## src/rtl/fetch_sequencer_pkg.sv

```systemverilog
// Shared types and default widths for the fetch sequencer.
package fetch_pkg;

  localparam int ADDR_WIDTH = 32;
  localparam int INST_WIDTH = 32;

  typedef enum logic [2:0] {
    ST_BOOT  = 3'd0,
    ST_FETCH = 3'd1,
    ST_WAIT  = 3'd2,
    ST_PEND  = 3'd3,
    ST_HOLD  = 3'd4
  } fetch_state_e;

endpackage

```

## src/rtl/fetch_sequencer_if.sv

```systemverilog
// Instruction-memory request/ready bus between the fetch sequencer and imem.
interface fetch_sequencer_if #(
  parameter int INST_WIDTH = fetch_pkg::INST_WIDTH
) ();

  logic                  imem_req;
  logic                  imem_ready;
  logic [INST_WIDTH-1:0] imem_rdata;

  modport master (
    output imem_req,
    input  imem_ready,
    input  imem_rdata
  );

  modport slave (
    input  imem_req,
    output imem_ready,
    output imem_rdata
  );

endinterface

```

## src/rtl/fetch_sequencer.sv

```systemverilog
// Fetch-stage sequencer: drives PC enable/jump, the imem handshake, pipeline
// flushes, and a one-entry buffer for responses that land during a stall.
//
// state    | meaning
// ---------+------------------------------------------------------------
// ST_BOOT  | post-reset idle, counting BOOT_CYCLES before the first fetch
// ST_FETCH | free to issue a request (or take a redirect) this cycle
// ST_WAIT  | request outstanding, memory has not answered yet
// ST_PEND  | request outstanding, but a redirect arrived; response is dropped
// ST_HOLD  | response captured in the buffer while the pipeline is stalled
module fetch_sequencer #(
  parameter int ADDR_WIDTH  = fetch_pkg::ADDR_WIDTH,
  parameter int INST_WIDTH  = fetch_pkg::INST_WIDTH,
  parameter int BOOT_CYCLES = 2
) (
  input  logic                  clk,
  input  logic                  rst,
  input  logic                  stall_req,
  input  logic                  redirect_valid,
  input  logic [ADDR_WIDTH-1:0] redirect_target,
  fetch_sequencer_if.master     imem,
  output logic                  pc_en,
  output logic                  jump_en,
  output logic [ADDR_WIDTH-1:0] jump_target,
  output logic                  fetch_valid,
  output logic [INST_WIDTH-1:0] inst_out,
  output logic                  if_id_flush,
  output logic                  id_ex_flush
);

  import fetch_pkg::*;

  localparam int CNT_W = (BOOT_CYCLES > 1) ? $clog2(BOOT_CYCLES) : 1;
  localparam logic [CNT_W-1:0] BOOT_LAST = CNT_W'(BOOT_CYCLES - 1);

  fetch_state_e          state_q, state_d;
  logic [CNT_W-1:0]      boot_cnt_q, boot_cnt_d;
  logic [ADDR_WIDTH-1:0] tgt_q, tgt_d;
  logic [INST_WIDTH-1:0] buf_q, buf_d;
  logic                  req;

  assign imem.imem_req = req;

  // State, boot counter, latched redirect target and hold buffer.
  always_ff @(posedge clk or posedge rst) begin
    if (rst) begin
      state_q    <= ST_BOOT;
      boot_cnt_q <= '0;
      tgt_q      <= '0;
      buf_q      <= '0;
    end else begin
      state_q    <= state_d;
      boot_cnt_q <= boot_cnt_d;
      tgt_q      <= tgt_d;
      buf_q      <= buf_d;
    end
  end

  // Next-state and Mealy outputs; redirect always outranks stall.
  always_comb begin
    state_d     = state_q;
    boot_cnt_d  = boot_cnt_q;
    tgt_d       = tgt_q;
    buf_d       = buf_q;
    req         = 1'b0;
    pc_en       = 1'b0;
    jump_en     = 1'b0;
    jump_target = '0;
    fetch_valid = 1'b0;
    inst_out    = '0;
    if_id_flush = 1'b0;
    id_ex_flush = 1'b0;

    case (state_q)
      ST_BOOT: begin
        boot_cnt_d = boot_cnt_q + 1'b1;
        if (boot_cnt_q == BOOT_LAST) begin
          state_d = ST_FETCH;
        end
      end

      ST_FETCH: begin
        if (redirect_valid) begin
          pc_en       = 1'b1;
          jump_en     = 1'b1;
          jump_target = redirect_target;
          if_id_flush = 1'b1;
          id_ex_flush = 1'b1;
        end else if (!stall_req) begin
          req = 1'b1;
          if (imem.imem_ready) begin
            pc_en       = 1'b1;
            fetch_valid = 1'b1;
            inst_out    = imem.imem_rdata;
          end else begin
            state_d = ST_WAIT;
          end
        end
      end

      ST_WAIT: begin
        // An issued request stays up until memory answers.
        req = 1'b1;
        if (redirect_valid) begin
          tgt_d       = redirect_target;
          if_id_flush = 1'b1;
          id_ex_flush = 1'b1;
          if (imem.imem_ready) begin
            pc_en       = 1'b1;
            jump_en     = 1'b1;
            jump_target = redirect_target;
            state_d     = ST_FETCH;
          end else begin
            state_d = ST_PEND;
          end
        end else if (imem.imem_ready) begin
          if (!stall_req) begin
            pc_en       = 1'b1;
            fetch_valid = 1'b1;
            inst_out    = imem.imem_rdata;
            state_d     = ST_FETCH;
          end else begin
            buf_d   = imem.imem_rdata;
            state_d = ST_HOLD;
          end
        end
      end

      ST_PEND: begin
        req = 1'b1;
        if (redirect_valid) begin
          tgt_d       = redirect_target;
          if_id_flush = 1'b1;
          id_ex_flush = 1'b1;
        end
        if (imem.imem_ready) begin
          // Youngest redirect wins, including one arriving with the response.
          pc_en       = 1'b1;
          jump_en     = 1'b1;
          jump_target = redirect_valid ? redirect_target : tgt_q;
          if_id_flush = 1'b1;
          state_d     = ST_FETCH;
        end
      end

      ST_HOLD: begin
        if (redirect_valid) begin
          pc_en       = 1'b1;
          jump_en     = 1'b1;
          jump_target = redirect_target;
          if_id_flush = 1'b1;
          id_ex_flush = 1'b1;
          buf_d       = '0;
          state_d     = ST_FETCH;
        end else if (!stall_req) begin
          pc_en       = 1'b1;
          fetch_valid = 1'b1;
          inst_out    = buf_q;
          state_d     = ST_FETCH;
        end
      end

      default: begin
        state_d = ST_BOOT;
      end
    endcase
  end

endmodule

```

## src/flat_wrapper.sv

```systemverilog
// flat-port wrapper written by rule: the top's interface ports become plain ports
module fetch_sequencer_flat import fetch_pkg::*;
#(
  parameter int ADDR_WIDTH  = fetch_pkg::ADDR_WIDTH,
  parameter int INST_WIDTH  = fetch_pkg::INST_WIDTH,
  parameter int BOOT_CYCLES = 2
)
  (clk, rst, stall_req, redirect_valid, redirect_target, pc_en, jump_en, jump_target, fetch_valid, inst_out, if_id_flush, id_ex_flush, imem_imem_req, imem_imem_ready, imem_imem_rdata);
  fetch_sequencer_if #(.INST_WIDTH(INST_WIDTH)) imem_i ();
  input  logic clk;
  input  logic rst;
  input  logic stall_req;
  input  logic redirect_valid;
  input  logic [ADDR_WIDTH-1:0] redirect_target;
  output logic pc_en;
  output logic jump_en;
  output logic [ADDR_WIDTH-1:0] jump_target;
  output logic fetch_valid;
  output logic [INST_WIDTH-1:0] inst_out;
  output logic if_id_flush;
  output logic id_ex_flush;
  output wire logic [$bits(imem_i.imem_req)-1:0] imem_imem_req;
  input wire logic [$bits(imem_i.imem_ready)-1:0] imem_imem_ready;
  input wire logic [$bits(imem_i.imem_rdata)-1:0] imem_imem_rdata;
  assign imem_imem_req = imem_i.imem_req;
  assign imem_i.imem_ready = imem_imem_ready;
  assign imem_i.imem_rdata = imem_imem_rdata;
  fetch_sequencer #(.ADDR_WIDTH(ADDR_WIDTH), .INST_WIDTH(INST_WIDTH), .BOOT_CYCLES(BOOT_CYCLES)) u_core (.clk(clk), .rst(rst), .stall_req(stall_req), .redirect_valid(redirect_valid), .redirect_target(redirect_target), .imem(imem_i), .pc_en(pc_en), .jump_en(jump_en), .jump_target(jump_target), .fetch_valid(fetch_valid), .inst_out(inst_out), .if_id_flush(if_id_flush), .id_ex_flush(id_ex_flush));
endmodule
```

## config.mk

```make
export PLATFORM = asap7
export DESIGN_NAME = fetch_sequencer_flat
export DESIGN_NICKNAME = d
export VERILOG_FILES = /design/src/rtl/fetch_sequencer_pkg.sv /design/src/rtl/fetch_sequencer_if.sv /design/src/rtl/fetch_sequencer.sv /design/src/flat_wrapper.sv
export SDC_FILE = /design/constraint.sdc
export NUM_CORES = 1
export LEC_CHECK = 0
export ABC_CLOCK_PERIOD_IN_PS = 640
export BUFFER_PORTS_ARGS = -buffer_cell BUFx2_ASAP7_75t_R
export CAP_MARGIN = 20
export CORE_MARGIN = 1.5
export CORE_UTILIZATION = 56
export CORNER = TC
export CTS_CLUSTER_SIZE = 12
export DETAILED_ROUTE_END_ITERATION = 12
export MAX_ROUTING_LAYER = M5
export PLACE_DENSITY_LB_ADDON = 0.25
export RECOVER_POWER = 50
export SLEW_MARGIN = 20
export SYNTH_ARGS = -nofsm -noshare
export SYNTH_HDL_FRONTEND = slang
export SYNTH_SLANG_ARGS = --single-unit
```

## constraint.sdc

```tcl
# times in ps, capacitances in fF
create_clock -name clk -period 640 [get_ports clk]
set_input_delay 96 -clock clk [delete_from_list [all_inputs] [get_ports clk]]
set_output_delay 96 -clock clk [all_outputs]
set_load 0.5 [all_outputs]
```

## asap7_excerpts/config.mk

```make
# Excerpt of asap7/config.mk
# A value set with ?= is a default, which the design's own settings replace.
export DONT_USE_CELLS          = *x1p*_ASAP7* *xp*_ASAP7*
export DONT_USE_CELLS          += SDF* ICG*
export MIN_ROUTING_LAYER       ?= M2
export MIN_CLK_ROUTING_LAYER   ?= M4
export MAX_ROUTING_LAYER       ?= M7
```

## asap7_excerpts/tech.lef

```lef
# Excerpt of asap7/lef/asap7_tech_1x_201209.lef
LAYER M2
  TYPE ROUTING ;
  DIRECTION HORIZONTAL ;
  WIDTH 0.018 ;
  PITCH 0.045 0.036 ;
END M2
LAYER M3
  TYPE ROUTING ;
  DIRECTION VERTICAL ;
  PITCH 0.036 ;
  WIDTH 0.018 ;
END M3
LAYER M4
  TYPE ROUTING ;
  DIRECTION HORIZONTAL ;
  PITCH 0.048 ;
  WIDTH 0.024 ;
END M4
LAYER M5
  TYPE ROUTING ;
  DIRECTION VERTICAL ;
  PITCH 0.048 ;
  WIDTH 0.024 ;
END M5
LAYER M6
  TYPE ROUTING ;
  DIRECTION HORIZONTAL ;
  PITCH 0.064 ;
  WIDTH 0.032 ;
END M6
LAYER M7
  TYPE ROUTING ;
  DIRECTION VERTICAL ;
  PITCH 0.064 ;
  WIDTH 0.032 ;
  TYPE ROUTING ;
  DIRECTION VERTICAL ;
END M7
# Excerpt of asap7/lef/asap7sc7p5t_28_R_1x_220121a.lef
SITE asap7sc7p5t
  CLASS CORE ;
  SIZE 0.054 BY 0.270 ;
END asap7sc7p5t
```

## asap7_excerpts/setRC.tcl

```tcl
# Excerpt of asap7/setRC.tcl
# Resistance in kohm and capacitance in fF, per um of wire. Final timing uses extracted values instead.
set_layer_rc -layer M2 -resistance 4.62311E-02 -capacitance 1.84542E-01
set_layer_rc -layer M3 -resistance 3.63251E-02 -capacitance 1.53955E-01
set_layer_rc -layer M4 -resistance 2.03083E-02 -capacitance 1.89434E-01
set_layer_rc -layer M5 -resistance 1.93005E-02 -capacitance 1.71593E-01
set_layer_rc -layer M6 -resistance 1.18619E-02 -capacitance 1.76146E-01
set_layer_rc -layer M7 -resistance 1.25311E-02 -capacitance 1.47030E-01
set_wire_rc -signal -resistance 3.23151E-02 -capacitance 1.73323E-01
set_wire_rc -clock -resistance 5.13971E-02 -capacitance 1.44549E-01
```

## asap7_excerpts/cells.lib

```liberty
/* Excerpt of the cell library that the flow read, with its values unchanged. It holds, for a
   selection of cell families, the type with the most instances after synthesis of the first run.
   Some cells of the worst setup path after synthesis of the first run are included. Some of that
   path's arcs have their delay table, in full. Where several tables fit an arc's edges, the slowest
   sets its delay; tables that set no delay on this path are left out. All files have the units and
   conditions of the first. Everything else is left out. */
/* asap7/lib/NLDM/asap7sc7p5t_AO_RVT_TT_nldm_211120.lib.gz */
library (asap7sc7p5t_AO_RVT_TT_nldm_211120) {
  delay_model : table_lookup;
  capacitive_load_unit (1,ff);
  leakage_power_unit : "1pW";
  time_unit : "1ps";
  voltage_unit : "1V";
  nom_temperature : 25;
  nom_voltage : 0.7;
  operating_conditions (PVT_0P7V_25C) {
    process : 1;
    temperature : 25;
    voltage : 0.7;
  }
  lu_table_template (delay_template_7x7_x1) {
    variable_1 : input_net_transition;
    variable_2 : total_output_net_capacitance;
  }
  cell (AO21x1_ASAP7_75t_R) {
    area : 0.08748;
    pin (Y) {
      direction : output;
      function : "(A1 * A2) + (B)";
      max_capacitance : 46.08;
      timing () {
        related_pin : "B";
        timing_sense : positive_unate;
        timing_type : combinational;
        when : "(!A1 * A2)";
        cell_fall (delay_template_7x7_x1) {
          index_1 ("5, 10, 20, 40, 80, 160, 320");
          index_2 ("0.72, 1.44, 2.88, 5.76, 11.52, 23.04, 46.08");
          values ( \
            "20.81, 23.8612, 29.1279, 38.7999, 57.5879, 94.9455, 169.559", \
            "22.0584, 25.1099, 30.3734, 40.0511, 58.8442, 96.2096, 170.819", \
            "24.6174, 27.6486, 32.9208, 42.6057, 61.4042, 98.7667, 173.379", \
            "28.9417, 32.0751, 37.433, 47.1668, 65.987, 103.329, 177.942", \
            "35.149, 38.4277, 43.9538, 53.8348, 72.8262, 110.203, 184.794", \
            "44.1108, 47.6239, 53.3742, 63.4855, 82.4563, 120.003, 194.66", \
            "57.3373, 61.3034, 67.5283, 77.9373, 96.9572, 134.506, 209.271" \
          );
        }
      }
    }
    pin (A1) {
      direction : input;
      capacitance : 0.556025;
      rise_capacitance : 0.556025;
      fall_capacitance : 0.547479;
    }
    pin (A2) {
      direction : input;
      capacitance : 0.57002;
      rise_capacitance : 0.57002;
      fall_capacitance : 0.56961;
    }
    pin (B) {
      direction : input;
      capacitance : 0.570737;
      rise_capacitance : 0.56451;
      fall_capacitance : 0.570737;
    }
  }
  cell (AO32x1_ASAP7_75t_R) {
    area : 0.11664;
    leakage_power () {
      value : 118.948;
    }
    pin (Y) {
      direction : output;
      function : "(A1 * A2 * A3) + (B1 * B2)";
      max_capacitance : 46.08;
    }
    pin (A1) {
      direction : input;
      capacitance : 0.502399;
      rise_capacitance : 0.498511;
      fall_capacitance : 0.502399;
    }
    pin (A2) {
      direction : input;
      capacitance : 0.416872;
      rise_capacitance : 0.416872;
      fall_capacitance : 0.413182;
    }
    pin (A3) {
      direction : input;
      capacitance : 0.465327;
      rise_capacitance : 0.465327;
      fall_capacitance : 0.461051;
    }
    pin (B1) {
      direction : input;
      capacitance : 0.443051;
      rise_capacitance : 0.443051;
      fall_capacitance : 0.443037;
    }
    pin (B2) {
      direction : input;
      capacitance : 0.401133;
      rise_capacitance : 0.401133;
      fall_capacitance : 0.395474;
    }
  }
}
/* asap7/lib/NLDM/asap7sc7p5t_INVBUF_RVT_TT_nldm_220122.lib.gz */
library (asap7sc7p5t_INVBUF_RVT_TT_nldm_211120) {
  cell (INVx1_ASAP7_75t_R) {
    area : 0.04374;
    leakage_power () {
      value : 51.1588;
    }
    pin (Y) {
      direction : output;
      function : "!A";
      max_capacitance : 46.08;
    }
    pin (A) {
      direction : input;
      capacitance : 0.619928;
      rise_capacitance : 0.619928;
      fall_capacitance : 0.619647;
    }
  }
}
/* asap7/lib/NLDM/asap7sc7p5t_SEQ_RVT_TT_nldm_220123.lib */
library (asap7sc7p5t_SEQ_RVT_TT_nldm_220123) {
  cell (DFFASRHQNx1_ASAP7_75t_R) {
    area : 0.37908;
    leakage_power () {
      value : 288.555;
    }
    pin (QN) {
      direction : output;
      function : "IQN";
      max_capacitance : 46.08;
    }
    pin (CLK) {
      direction : input;
      capacitance : 0.462899;
      rise_capacitance : 0.462899;
      fall_capacitance : 0.461096;
    }
    pin (D) {
      direction : input;
      capacitance : 0.561679;
      rise_capacitance : 0.561679;
      fall_capacitance : 0.558755;
    }
    pin (RESETN) {
      direction : input;
      capacitance : 0.73979;
      rise_capacitance : 0.73979;
      fall_capacitance : 0.737324;
    }
    pin (SETN) {
      direction : input;
      capacitance : 1.07945;
      rise_capacitance : 1.07724;
      fall_capacitance : 1.07945;
    }
    ff (IQN,IQNN) {
      clear : "!SETN";
      clocked_on : "CLK";
      next_state : "!D";
      preset : "!RESETN";
    }
  }
}
/* asap7/lib/NLDM/asap7sc7p5t_SIMPLE_RVT_TT_nldm_211120.lib.gz */
library (asap7sc7p5t_SIMPLE_RVT_TT_nldm_211120) {
  lu_table_template (delay_template_7x7_x1) {
    variable_1 : input_net_transition;
    variable_2 : total_output_net_capacitance;
  }
  cell (AND2x2_ASAP7_75t_R) {
    area : 0.08748;
    pin (Y) {
      direction : output;
      function : "(A * B)";
      max_capacitance : 92.16;
      timing () {
        related_pin : "A";
        timing_sense : positive_unate;
        timing_type : combinational;
        cell_fall (delay_template_7x7_x1) {
          index_1 ("5, 10, 20, 40, 80, 160, 320");
          index_2 ("1.44, 2.88, 5.76, 11.52, 23.04, 46.08, 92.16");
          values ( \
            "19.9919, 23.1239, 28.4419, 38.1415, 57.0317, 94.551, 169.473", \
            "21.725, 24.9537, 30.1952, 40.002, 58.8645, 96.4032, 171.287", \
            "25.4196, 28.5315, 33.8085, 43.554, 62.4467, 99.9708, 174.893", \
            "32.0602, 35.2617, 40.5906, 50.3558, 69.2527, 106.786, 181.715", \
            "42.0096, 45.4473, 51.0381, 60.9304, 79.8153, 117.313, 192.227", \
            "56.0245, 59.8294, 65.762, 75.786, 94.7709, 132.358, 207.182", \
            "75.3548, 79.7091, 86.2756, 96.7841, 115.751, 153.2, 228.1" \
          );
        }
      }
    }
    pin (A) {
      direction : input;
      capacitance : 0.483326;
      rise_capacitance : 0.483326;
      fall_capacitance : 0.470103;
    }
    pin (B) {
      direction : input;
      capacitance : 0.526322;
      rise_capacitance : 0.526025;
      fall_capacitance : 0.526322;
    }
  }
  cell (NOR2x1_ASAP7_75t_R) {
    area : 0.08748;
    leakage_power () {
      value : 82.0628;
    }
    pin (Y) {
      direction : output;
      function : "(!A * !B)";
      max_capacitance : 46.08;
    }
    pin (A) {
      direction : input;
      capacitance : 1.00136;
      rise_capacitance : 0.963743;
      fall_capacitance : 1.00136;
    }
    pin (B) {
      direction : input;
      capacitance : 1.01718;
      rise_capacitance : 1.01718;
      fall_capacitance : 1.01471;
    }
  }
}
```

-- Use of the excerpt's cells after synthesis of the first run
- instances and area (library cell ; count ; area of all instances (sq um)):
    DFFASRHQNx1 ; 68 ; 25.777
    INVx1 ; 68 ; 2.974
    AO32x1 ; 67 ; 7.815
    AO21x1 ; 39 ; 3.412
    NOR2x1 ; 33 ; 2.887
    AND2x2 ; 4 ; 0.350
    other types (22) ; 102 ; 10.804
    total ; 381 ; 54.019

-- Cell delays on the worst setup path before layout of the first run
Ideal clock, no wire load.
- kind: register to output
- launch clock arrival: 0.0 ps
- arcs (library cell ; pins ; edges ; input transition (ps) ; fanout ; output load (fF) ; arc delay (ps) ; arrival at the output (ps)):
    DFFASRHQNx1 ; CLK to QN ; rise to rise ; 0.0 ; 6 ; 4.99 ; 73.6 ; 73.6
    INVx2 ; A to Y ; rise to fall ; 56.9 ; 8 ; 4.24 ; 23.5 ; 97.1
    AND2x2 ; A to Y ; fall to fall ; 26.5 ; 1 ; 0.57 ; 25.7 ; 122.8
    AO21x1 ; B to Y ; fall to fall ; 7.6 ; 1 ; 0.57 ; 20.8 ; 143.6
    AO21x1 ; A2 to Y ; fall to fall ; 8.9 ; 5 ; 2.52 ; 26.9 ; 170.5
    BUFx2 ; A to Y ; fall to fall ; 22.1 ; 10 ; 4.61 ; 30.6 ; 201.1
    AO32x1 ; A3 to Y ; fall to fall ; 20.1 ; 1 ; 0.50 ; 32.9 ; 234.0
- arrival time: 234.0 ps
- data required time: 544.0 ps
- path slack: 310.0 ps

==> impl_table.tex, run 1 <==
\begin{tabular}{lr}
\hline
Metric & Value \\
\hline
\multicolumn{2}{l}{\textbf{Synthesis}} \\
Top cells by instance count after synthesis & DFFASRHQNx1\_ASAP7\_75t\_R (68), INVx1\_ASAP7\_75t\_R (68), AO32x1\_ASAP7\_75t\_R (67), AO21x1\_ASAP7\_75t\_R (39), NOR2x1\_ASAP7\_75t\_R (33) \\
Sequential cell area fraction in the yosys report & 47.7\% \\
Xor and xnor area share after synthesis & 0.594\% \\
Post-Syn Area & 54.0 um2 \\
Synthesized netlist cell count & 381 \\
Cell types with the largest area share after synthesis & DFFASRHQNx1\_ASAP7\_75t\_R (48\%), AO32x1\_ASAP7\_75t\_R (14\%), AO32x2\_ASAP7\_75t\_R (7.3\%), AO21x1\_ASAP7\_75t\_R (6.3\%), INVx1\_ASAP7\_75t\_R (5.5\%) \\
Dominant cell type by area after synthesis & DFFASRHQNx1\_ASAP7\_75t\_R \\
Synthesized-area fraction occupied by ao, oa, aoi and oai cells & 30.1\% \\
Fraction of synthesized cell area taken by the top area cell type & 47.7\% \\
Dominant synthesized flop cell & DFFASRHQNx1\_ASAP7\_75t\_R \\
Mean cell area of the mapped netlist & 0.142 um2 \\
Synthesized-area fraction occupied by and/or/nand/nor cells & 9.34\% \\
Area share of fa/ha/maj cells after synthesis & 0.243\% \\
Combinational family with the most area after synthesis & compound AO/OA/AOI/OAI gates \\
Async set-or-reset flop fraction in the synthesized netlist & 100\% \\
Number of synthesized register bits & 68 \\
Warning count from the yosys run & 1 \\
Post-synth cell types & 28 \\
\multicolumn{2}{l}{\textbf{STA}} \\
Transition time at the pin with the least slew margin & 301 ps \\
Worst-case hold slack & 47.2 ps \\
Final TNS setup & 0 ps \\
Achievable clock frequency & 1780 MHz \\
Final clock period utilization by the worst path & 87.8\% \\
Final count of pins violating max slew & 0 \\
Post-route minimum period & 562 ps \\
Worst setup margin & 77.9 ps \\
Number of hold violations in the final report & 0 \\
Worst clock skew & 5.30 ps \\
RSZ-0062 raised after global routing & false \\
Final setup vio count & 0 \\
Remaining max-slew budget at the tightest pin & 6.01\% \\
\multicolumn{2}{l}{\textbf{CTS}} \\
Number of buffers on the longest clock path & 2 \\
Post-CTS clock slew at the launch and capture registers of the worst setup and hold paths & 35 ps \\
Cell at the root of the clock tree & BUFx2\_ASAP7\_75t\_R \\
Number of sinks handled by clock tree synthesis & 68 \\
Clock tree from TritonCTS & done \\
Total CTS buffers & 9 \\
Total setup buffers inserted after CTS & 0 \\
Resized cells post-CTS & 0 \\
Clock network latency to the later pin of the worst-skew pair & 62 ps \\
Maximum level of the CTS H-tree & 3 \\
Number of hold buffers added after cts & 0 \\
\multicolumn{2}{l}{\textbf{Flow run}} \\
Max-cap check violation count & 0 \\
\multicolumn{2}{l}{\textbf{Setup path}} \\
Sort of element at the start of the critical path & register \\
Data arrival time of the critical path & 466 ps \\
Critical path class & register to primary output \\
Largest stage delay on the critical path & 80 ps \\
Maximum fanout along the worst path & 42 \\
Critical path data required time & 544 ps \\
Cells along the critical path & BUFx2, INVx2, AND2x2, AO21x1, AO21x1, AO32x1, BUFx2 \\
Setup slack, reg-to-reg & 207 ps \\
Slowest stage cell, crit path & AO21x1\_ASAP7\_75t\_R \\
Worst setup EP type & primary output \\
\multicolumn{2}{l}{\textbf{Placement}} \\
HPWL Detailed & 911 um \\
Final weighted congestion in routability-driven placement & 0.588 \\
Worst setup slack before clock tree synthesis & 155 ps \\
Port Buf Inserts & 138 \\
\multicolumn{2}{l}{\textbf{Status}} \\
Status & completed \\
\multicolumn{2}{l}{\textbf{Detailed routing}} \\
Total M4 wirelength after detailed routing & 175 um \\
Post-route DRC & 0 \\
Top Metal Used & M5 \\
Sum of routed wire segments on M2 & 451 um \\
Pre-Repair DR Iteration Count & 5 \\
M3 wirelength from detailed routing & 585 um \\
Routed wirelength normalized by instance count & 2.04 um \\
Number of antenna-violating nets in the routed design & 0 \\
Via count of the routed design & 4,694 \\
Vias per Instance & 7.35 \\
Wirelength, routed & 1300 um \\
Detailed router's first-iteration violation count & 199 \\
\multicolumn{2}{l}{\textbf{Power}} \\
Power consumption & 458 uW \\
PwrDens & 6770 nW/um2 \\
Peak VDD IR & 2.11 mV \\
Leakage power figure & 0.0457 uW \\
\multicolumn{2}{l}{\textbf{Floorplan}} \\
Die outline width & 12.8 um \\
Height of the die & 12.8 um \\
Total die area & 164 um2 \\
Starting density of the core & 58.5\% \\
Floorplan Core Area & 92.4 um2 \\
Site row count & 35 \\
Count of boundary I/O pins & 139 \\
\multicolumn{2}{l}{\textbf{Finish}} \\
Inserted Diodes & 0 \\
Share of cells above drive strength 1 & 36.7\% \\
Final core utilization & 73.2\% \\
Growth of design area from synthesis to finish & 25.2\% \\
Number of fillers in the final layout & 500 \\
Net count, final & 633 \\
\multicolumn{2}{l}{\textbf{Global routing}} \\
Congestion Overflow GR & 0 \\
Largest net degree at the start of global routing & 69 \\
First-pass GRT wire length & 2030 um \\
Total global routing track utilization & 12.2\% \\
Vias in the first global route & 4,351 \\
\multicolumn{2}{l}{\textbf{Min path}} \\
Worst hold path type & input port to register \\
\hline
\end{tabular}
[routing by layer]
| metal | global-route usage (%) | vias up |
|---|---|---|
| M4 | 4.01 | 92 |
| M7 | - | - |
| M2 | 20.6 | 2482 |
| M6 | - | 0 |
| M3 | 17.2 | 425 |
| M5 | 4.40 | 0 |
| M1 | - | 1695 |
[area by class of cell]
| class | count | area (um2) | area share [%] |
|---|---|---|---|
| clock inverter | 3 | 0.248 | 0.367 |
| timing repair buffer | 143 | 10.4 | 15.4 |
| multi-input combinational | 204 | 21.8 | 32.2 |
| tap | 70 | 2.04 | 3.02 |
| sequential | 68 | 25.8 | 38.1 |
| inverter | 70 | 3.19 | 4.72 |
| tie | 68 | 2.97 | 4.40 |
| clock buffer | 13 | 1.15 | 1.70 |
[through the flow]
| stage | instances | instance area [um2] |
|---|---|---|
| floorplan | 448 | 56.9 |
| global placement | 623 | 66.3 |
| detailed placement | 623 | 66.3 |
| CTS | 639 | 67.7 |
| global route | 639 | 67.6 |
| finish | 639 | 67.6 |
[final timing paths]
path | start | end | cells after the start
worst max-delay path | u_core.state_q[0] | jump_target[1] | 7
worst min-delay path | redirect_target[6] | u_core.tgt_q[6] | 2
worst max register to register | u_core.state_q[1] | u_core.tgt_q[4] | 5
worst min register to register | u_core.buf_q[21] | u_core.buf_q[21] | 2
max in group asynchronous | rst | u_core.buf_q[29] | 3
min in group asynchronous | rst | u_core.tgt_q[3] | 3
[cell families after synthesis]
family | after synthesis
xor gates and xnor gates | 2
other | 1
buffers and inverters | 108
DFF | 68
AOI/OAI and AO/OA | 146
and+or+nand+nor | 55
adders and majority gates | 1
[placed cells by master, fill, tap and decap left out]
cell type                netlist  layout
AND3x1_ASAP7_75t_R             9       9
INVx8_ASAP7_75t_R              1       1
OR5x1_ASAP7_75t_R              1       1
AND3x4_ASAP7_75t_R             1       1
BUFx2_ASAP7_75t_R             30     153
OAI21x1_ASAP7_75t_R            4       4
XOR2x2_ASAP7_75t_R             1       1
NAND2x1_ASAP7_75t_R            3       3
AND2x2_ASAP7_75t_R             4       4
MAJx2_ASAP7_75t_R              1       1
TIEHIx1_ASAP7_75t_R            1      68
BUFx3_ASAP7_75t_R              4       1
OA211x2_ASAP7_75t_R            3       3
AO32x2_ASAP7_75t_R            30      30
AO32x1_ASAP7_75t_R            67      67
INVx3_ASAP7_75t_R              0       1
INVx1_ASAP7_75t_R             68      67
AND2x4_ASAP7_75t_R             1       1
OR2x2_ASAP7_75t_R              1       1
XNOR2x2_ASAP7_75t_R            1       1
DFFASRHQNx1_ASAP7_75t_R       68      68
INVx2_ASAP7_75t_R              1       2
OR3x1_ASAP7_75t_R              1       1
NOR2x1_ASAP7_75t_R            33      33
BUFx8_ASAP7_75t_R              0       2
AND4x2_ASAP7_75t_R             1       1
AO21x1_ASAP7_75t_R            39      39
INVx4_ASAP7_75t_R              0       2
OA21x2_ASAP7_75t_R             3       3
[power breakdown]
part           switching (uW)  internal [uW]  leakage, uW
combinational            85.3           95.5       0.0332
sequential               27.6            176       0.0109
clock                    43.6           29.6      0.00151
total                     157            301       0.0457
[flip-flops by register name, indices dropped and copies added, names as in the netlist]
signal             count
u_core.tgt_q          32
u_core.buf_q          32
u_core.state_q         3
u_core.boot_cnt_q      1
[critical path: cells and delay by family (launching register included)]
family,cells,cell delay (ps)
DFF,1,58
AOI/OAI and AO/OA,3,161
buffers and inverters,3,133
and+or+nand+nor,1,33
Note: power is estimated with default switching activity, not from simulation.
==> run 2, diff against run 1 <==
--- a/config.mk
+++ b/config.mk
@@ -14,7 +14,7 @@
 export CTS_CLUSTER_SIZE = 12
 export DETAILED_ROUTE_END_ITERATION = 12
 export MAX_ROUTING_LAYER = M5
-export PLACE_DENSITY_LB_ADDON = 0.25
+export PLACE_DENSITY = 0.87
 export RECOVER_POWER = 50
 export SLEW_MARGIN = 20
 export SYNTH_ARGS = -nofsm -noshare
==> impl_table.tex, run 2 (synthesis gave the netlist of run 1 again) <==
\begin{tabular}{lr}
\hline
Metric & Value \\
\hline
\multicolumn{2}{l}{\textbf{CTS}} \\
Total CTS buffers & 9 (unchanged) \\
Post-CTS clock slew at the launch and capture registers of the worst setup and hold paths & 36 ps (was 35 ps) \\
Maximum level of the CTS H-tree & 3 (unchanged) \\
Number of hold buffers added after cts & 0 (unchanged) \\
Clock network latency to the later pin of the worst-skew pair & 61 ps (was 62 ps) \\
Cell at the root of the clock tree & BUFx2\_ASAP7\_75t\_R (unchanged) \\
Clock tree from TritonCTS & done (unchanged) \\
Number of sinks handled by clock tree synthesis & 68 (unchanged) \\
Resized cells post-CTS & 0 (unchanged) \\
Number of buffers on the longest clock path & 2 (unchanged) \\
Total setup buffers inserted after CTS & 0 (unchanged) \\
\multicolumn{2}{l}{\textbf{Floorplan}} \\
Starting density of the core & 58.5\% (unchanged) \\
Site row count & 35 (unchanged) \\
Count of boundary I/O pins & 139 (unchanged) \\
Height of the die & 12.8 um (unchanged) \\
Total die area & 164 um2 (unchanged) \\
Floorplan Core Area & 92.4 um2 (unchanged) \\
Die outline width & 12.8 um (unchanged) \\
\multicolumn{2}{l}{\textbf{Finish}} \\
Growth of design area from synthesis to finish & 25.6\% (was 25.2\%) \\
Leading cell types in the layout, fill and taps excluded & BUFx2\_ASAP7\_75t\_R (152), DFFASRHQNx1\_ASAP7\_75t\_R (68), TIEHIx1\_ASAP7\_75t\_R (68) (was BUFx2\_ASAP7\_75t\_R (153), DFFASRHQNx1\_ASAP7\_75t\_R (68), TIEHIx1\_ASAP7\_75t\_R (68)) \\
Net count, final & 633 (unchanged) \\
Number of fillers in the final layout & 509 (was 500) \\
Share of cells above drive strength 1 & 36.7\% (unchanged) \\
Inserted Diodes & 0 (unchanged) \\
Most common cell after layout, fill and taps aside & BUFx2\_ASAP7\_75t\_R (unchanged) \\
Final cell count without fillers & 639 (unchanged) \\
Regs by FF count & u\_core.buf\_q x32, u\_core.tgt\_q x32, u\_core.state\_q x3 (unchanged) \\
\multicolumn{2}{l}{\textbf{Global routing}} \\
Largest net degree at the start of global routing & 69 (unchanged) \\
Vias in the first global route & 4,299 (was 4,351) \\
Congestion Overflow GR & 0 (unchanged) \\
First-pass GRT wire length & 2050 um (was 2030 um) \\
Total global routing track utilization & 12.3\% (was 12.2\%) \\
\multicolumn{2}{l}{\textbf{STA}} \\
Worst clock skew & 4.94 ps (was 5.30 ps) \\
Achievable clock frequency & 1800 MHz (was 1780 MHz) \\
Post-route minimum period & 556 ps (was 562 ps) \\
Final setup vio count & 0 (unchanged) \\
Number of hold violations in the final report & 0 (unchanged) \\
Transition time at the pin with the least slew margin & 299 ps (was 301 ps) \\
Final count of pins violating max slew & 0 (unchanged) \\
RSZ-0062 raised after global routing & false (unchanged) \\
Final TNS setup & 0 ps (unchanged) \\
Remaining max-slew budget at the tightest pin & 6.63\% (was 6.01\%) \\
Final clock period utilization by the worst path & 86.9\% (was 87.8\%) \\
\multicolumn{2}{l}{\textbf{Power}} \\
Clk network pwr share & 17.8\% (was 16.0\%) \\
Share of total power in sequential cells & 43.6\% (was 44.5\%) \\
Net switching power figure & 156 uW (was 157 uW) \\
Combinational cell fraction of total power & 38.6\% (was 39.5\%) \\
Peak VDD IR & 2.28 mV (was 2.11 mV) \\
Internal power & 312 uW (was 301 uW) \\
Leakage power figure & 0.0461 uW (was 0.0457 uW) \\
Power consumption & 468 uW (was 458 uW) \\
Fraction of power spent switching nets & 33.3\% (was 34.2\%) \\
PwrDens & 6890 nW/um2 (was 6770 nW/um2) \\
\multicolumn{2}{l}{\textbf{Detailed routing}} \\
Vias per Instance & 7.41 (was 7.35) \\
Post-route DRC & 0 (unchanged) \\
Routed wirelength normalized by instance count & 2.05 um (was 2.04 um) \\
Wirelength, routed & 1310 um (was 1300 um) \\
Via count of the routed design & 4,733 (was 4,694) \\
Pre-Repair DR Iteration Count & 4 (was 5) \\
Detailed router's first-iteration violation count & 166 (was 199) \\
Number of antenna-violating nets in the routed design & 0 (unchanged) \\
\multicolumn{2}{l}{\textbf{Setup path}} \\
Critical path class & register to primary output (unchanged) \\
Setup slack, reg-to-reg & 241 ps (was 207 ps) \\
Critical path data required time & 544 ps (about the same) \\
Worst setup EP type & primary output (unchanged) \\
Maximum fanout along the worst path & 42 (unchanged) \\
Data arrival time of the critical path & 460 ps (was 466 ps) \\
Sort of element at the start of the critical path & register (unchanged) \\
\multicolumn{2}{l}{\textbf{Flow run}} \\
Max-cap check violation count & 0 (unchanged) \\
\multicolumn{2}{l}{\textbf{Placement}} \\
Final weighted congestion in routability-driven placement & 0.587 (was 0.588) \\
Port Buf Inserts & 138 (unchanged) \\
HPWL Detailed & 923 um (was 911 um) \\
Placed Cells incl. Taps & 623 (unchanged) \\
\multicolumn{2}{l}{\textbf{Status}} \\
Status & completed (unchanged) \\
\multicolumn{2}{l}{\textbf{Min path}} \\
Worst hold path type & input port to register (unchanged) \\
\hline
\end{tabular}
## run 2: cell types whose count changed in the layout (fill, tap and decap cells not counted)
| cell | delta |
|---|---|
| BUFx10_ASAP7_75t_R | +2 |
| BUFx2_ASAP7_75t_R | -1 |
| INVx4_ASAP7_75t_R | -1 |
## run 2: worst max-delay path, cell delays in order (launching register included)
cell and delay (ps):
DFFASRHQNx1_ASAP7_75t_R 59, BUFx2_ASAP7_75t_R 73, INVx2_ASAP7_75t_R 40, AND2x2_ASAP7_75t_R 33, AO21x1_ASAP7_75t_R 22, AO21x1_ASAP7_75t_R 76
AO32x1_ASAP7_75t_R 58, BUFx2_ASAP7_75t_R 20
## run 2: metrics by stage
| step | area (um2) | hold WS (ps) | util (%) | worst slack [ps] |
|---|---|---|---|---|
| 2_1_floorplan | 56.9 | 66.5 | - | 310 |
| 3_3_place_gp | 66.3 | 67.9 | 71.7 | 166 |
| 3_5_place_dp | 66.3 | 69.2 | 71.7 | 159 |
| 4_1_cts | 67.9 | 45.2 | 73.5 | 116 |
| 5_1_grt | 67.9 | 41.4 | 73.5 | 63.9 |
| 6_report | 67.9 | 47.7 | 73.5 | 83.9 |
## run 2: area by class of cell
cell class | count | area [um2] | share of cell area (%)
clock buffers | 14 | 1.49 | 2.19
clock inverters | 2 | 0.160 | 0.236
inverters | 70 | 3.19 | 4.71
multi-input cells | 204 | 21.8 | 32.1
flip-flops and latches | 68 | 25.8 | 38.0
well taps | 70 | 2.04 | 3.01
tie cells | 68 | 2.97 | 4.38
repair buffers | 143 | 10.4 | 15.4
## run 2: final timing paths
check / startpoint / to / cells past startpoint
min in group asynchronous: rst / u_core.buf_q[8] / 3
max in group asynchronous: rst / u_core.tgt_q[21] / 3
setup reg to reg: u_core.state_q[1] / u_core.buf_q[9] / 5
hold reg to reg: u_core.buf_q[21] / u_core.buf_q[21] / 2
setup / recovery: u_core.state_q[0] / jump_target[2] / 7
hold / removal: redirect_target[2] / u_core.tgt_q[2] / 2
## run 2: routing by layer
layer	wire length (um)	part of all wire (%)	vias up	track usage [%]
M3	604	46	489	17.1
M7	0	0	-	-
M4	202	15	86	4.69
M6	0	0	0	-
M1	-	-	1695	-
M2	411	31	2463	20.3
M5	92	7.0	0	4.80
## run 2: power by group through the flow
| stage | logic [uW] | registers (uW) | clock network [uW] |
|---|---|---|---|
| after floorplan | 145 | 205 | 0 |
| after detailed placement | 179 | 208 | 0 |
| after global placement | 176 | 207 | 0 |
| after global routing | 190 | 207 | 88.2 |
| after CTS | 180 | 204 | 84.6 |
| final | 180 | 204 | 83.4 |
==> run 3, diff against run 2 <==
--- a/config.mk
+++ b/config.mk
@@ -5,7 +5,7 @@
 export SDC_FILE = /design/constraint.sdc
 export NUM_CORES = 1
 export LEC_CHECK = 0
-export ABC_CLOCK_PERIOD_IN_PS = 640
+export ABC_CLOCK_PERIOD_IN_PS = 690
 export BUFFER_PORTS_ARGS = -buffer_cell BUFx2_ASAP7_75t_R
 export CAP_MARGIN = 20
 export CORE_MARGIN = 1.5
==> constraint.sdc (replaced) <==
# times in ps, capacitances in fF
create_clock -name clk -period 690 [get_ports clk]
set_input_delay 103.5 -clock clk [delete_from_list [all_inputs] [get_ports clk]]
set_output_delay 103.5 -clock clk [all_outputs]
set_load 0.5 [all_outputs]
==> impl_table.tex, run 3 (synthesis gave the netlist of run 1 again) <==
\begin{tabular}{lr}
\hline
Metric & Value \\
\hline
\multicolumn{2}{l}{\textbf{Global routing}} \\
Congestion Overflow GR & 0 (unchanged) \\
Global-route M4 utilization & 4.84\% (was 4.69\%) \\
Vias in the first global route & 4,304 (was 4,299) \\
M2 usage in global routing & 20.2\% (was 20.3\%) \\
Total global routing track utilization & 12.4\% (was 12.3\%) \\
GRT busiest layer & M2 (unchanged) \\
Largest net degree at the start of global routing & 69 (unchanged) \\
Global-route M3 utilization & 17.4\% (was 17.1\%) \\
First-pass GRT wire length & 2070 um (was 2050 um) \\
\multicolumn{2}{l}{\textbf{Finish}} \\
Share of cells above drive strength 1 & 36.6\% (was 36.7\%) \\
Inserted Diodes & 0 (unchanged) \\
Net count, final & 633 (unchanged) \\
Regs by FF count & u\_core.buf\_q x32, u\_core.tgt\_q x32, u\_core.state\_q x3 (unchanged) \\
Final cell count without fillers & 639 (unchanged) \\
Most common cell after layout, fill and taps aside & BUFx2\_ASAP7\_75t\_R (unchanged) \\
Growth of design area from synthesis to finish & 25.3\% (was 25.6\%) \\
Leading cell types in the layout, fill and taps excluded & BUFx2\_ASAP7\_75t\_R (153), DFFASRHQNx1\_ASAP7\_75t\_R (68), TIEHIx1\_ASAP7\_75t\_R (68) (was BUFx2\_ASAP7\_75t\_R (152), DFFASRHQNx1\_ASAP7\_75t\_R (68), TIEHIx1\_ASAP7\_75t\_R (68)) \\
\multicolumn{2}{l}{\textbf{CTS}} \\
Total CTS buffers & 9 (unchanged) \\
Number of sinks handled by clock tree synthesis & 68 (unchanged) \\
Cell at the root of the clock tree & BUFx2\_ASAP7\_75t\_R (unchanged) \\
Number of hold buffers added after cts & 0 (unchanged) \\
Clock tree from TritonCTS & done (unchanged) \\
Maximum level of the CTS H-tree & 3 (unchanged) \\
Total setup buffers inserted after CTS & 0 (unchanged) \\
Resized cells post-CTS & 0 (unchanged) \\
Number of buffers on the longest clock path & 2 (unchanged) \\
Clock network latency to the later pin of the worst-skew pair & 63 ps (was 61 ps) \\
Post-CTS clock slew at the launch and capture registers of the worst setup and hold paths & 36 ps (about the same) \\
\multicolumn{2}{l}{\textbf{Power}} \\
Clk network pwr share & 17.7\% (was 17.8\%) \\
Fraction of power spent switching nets & 33.6\% (was 33.3\%) \\
Internal power & 287 uW (was 312 uW) \\
Share of total power in sequential cells & 44.6\% (was 43.6\%) \\
Net switching power figure & 145 uW (was 156 uW) \\
Leakage power figure & 0.0459 uW (was 0.0461 uW) \\
Combinational cell fraction of total power & 37.7\% (was 38.6\%) \\
PwrDens & 6390 nW/um2 (was 6890 nW/um2) \\
Peak VDD IR & 2.35 mV (was 2.28 mV) \\
\multicolumn{2}{l}{\textbf{Min path}} \\
Worst hold path type & input port to register (unchanged) \\
Hold\_sp & redirect\_target[26] (was redirect\_target[2]) \\
\multicolumn{2}{l}{\textbf{Detailed routing}} \\
Post-route DRC & 0 (unchanged) \\
Number of antenna-violating nets in the routed design & 0 (unchanged) \\
Detailed router's first-iteration violation count & 175 (was 166) \\
Via count of the routed design & 4,657 (was 4,733) \\
Routed wirelength normalized by instance count & 2.05 um (about the same) \\
Pre-Repair DR Iteration Count & 4 (unchanged) \\
Vias per Instance & 7.29 (was 7.41) \\
Wirelength, routed & 1310 um (about the same) \\
\multicolumn{2}{l}{\textbf{STA}} \\
Post-route minimum period & 561 ps \\
Final clock period utilization by the worst path & 81.3\% \\
Achievable clock frequency & 1780 MHz \\
Worst clock skew & 6.18 ps (was 4.94 ps) \\
Remaining max-slew budget at the tightest pin & 7.25\% (was 6.63\%) \\
Number of hold violations in the final report & 0 (unchanged) \\
Final setup vio count & 0 (unchanged) \\
Final count of pins violating max slew & 0 (unchanged) \\
Final TNS setup & 0 ps (unchanged) \\
Transition time at the pin with the least slew margin & 297 ps (was 299 ps) \\
RSZ-0062 raised after global routing & false (unchanged) \\
\multicolumn{2}{l}{\textbf{Status}} \\
Status & completed (unchanged) \\
\multicolumn{2}{l}{\textbf{Floorplan}} \\
Floorplan Core Area & 92.4 um2 (unchanged) \\
Die outline width & 12.8 um (unchanged) \\
Height of the die & 12.8 um (unchanged) \\
Count of boundary I/O pins & 139 (unchanged) \\
Starting density of the core & 58.5\% (unchanged) \\
Total die area & 164 um2 (unchanged) \\
Site row count & 35 (unchanged) \\
\multicolumn{2}{l}{\textbf{Setup path}} \\
Slowest stage cell, crit path & DFFASRHQNx1\_ASAP7\_75t\_R (was AO21x1\_ASAP7\_75t\_R) \\
Sort of element at the start of the critical path & register (unchanged) \\
First element of the critical path & u\_core.state\_q[0] (unchanged) \\
Critical path data required time & 587 ps (was 544 ps) \\
Data arrival time of the critical path & 457 ps (was 460 ps) \\
Largest stage delay on the critical path & 126 ps (was 76 ps) \\
Maximum fanout along the worst path & 32 (was 42) \\
Reg2reg start & u\_core.state\_q[1] (unchanged) \\
Worst setup EP type & primary output (unchanged) \\
Cell mode on critical path & AO21x1\_ASAP7\_75t\_R \\
Cells along the critical path & INVx2, AND2x2, AO21x1, AO21x1, AO32x1, BUFx2 (was BUFx2, INVx2, AND2x2, AO21x1, AO21x1, AO32x1, BUFx2) \\
Critical path class & register to primary output (unchanged) \\
\multicolumn{2}{l}{\textbf{Placement}} \\
Port Buf Inserts & 138 (unchanged) \\
Placed Cells incl. Taps & 623 (unchanged) \\
Final weighted congestion in routability-driven placement & 0.586 (was 0.587) \\
HPWL Detailed & 919 um (was 923 um) \\
\multicolumn{2}{l}{\textbf{Flow run}} \\
Max-cap check violation count & 0 (unchanged) \\
\hline
\end{tabular}
-- run 3: path summary, 6_finish.rpt --
path | to | slack (ps) | depth (start not counted)
min reg2reg | u_core.buf_q[21] | 67 | 2
min in group asynchronous | u_core.buf_q[8] | 121 | 3
max in group asynchronous | u_core.buf_q[24] | 507 | 3
max | jump_target[6] | 129 | 6
min | u_core.tgt_q[26] | 54 | 2
max reg2reg | u_core.buf_q[9] | 214 | 5
-- run 3: power by group through the flow --
stage | clock, uW | combinational, uW | sequential [uW]
2_1_floorplan | 0 | 135 | 190
3_3_place_gp | 0 | 160 | 196
3_5_place_dp | 0 | 162 | 197
4_1_cts | 76.5 | 163 | 193
5_1_grt | 80.9 | 172 | 196
6_report | 76.4 | 163 | 193
-- run 3: area by class of cell --
cell class,instances,area (um2)
clock buffer,14,1.41
clock inverter,2,0.160
fill,502,24.7
inverter,70,3.19
multi-input combinational,204,21.7
sequential,68,25.8
tap,70,2.04
tie,68,2.97
timing repair buffer,143,10.4
-- run 3: critical path, delay by kind of cell, from the launching register on --
kind | cells | cell delay (ps)
flip-flops | 1 | 126
AO/OA/AOI/OAI | 3 | 161
buffers and inverters | 2 | 61
AND/OR/NAND/NOR | 1 | 33
-- run 3: metal layers --
layer,wire [um],vias up
M1,-,1695
M2,419,2423
M3,599,456
M4,203,83
M5,85,0
M6,0,0
M7,0,-
-- run 3: per-stage QoR --
step                area (um2)  setup WS (ps)  util, %  power, uW  hold WS [ps]
floorplan                 56.9            352        -        325          66.5
global placement          66.3            201     71.7        355          67.9
detailed placement        66.3            194     71.7        359          68.7
CTS                       67.8            137     73.4        432          53.3
global route              67.7            113     73.3        449          48.4
finish                    67.7            129     73.3        432          54.2
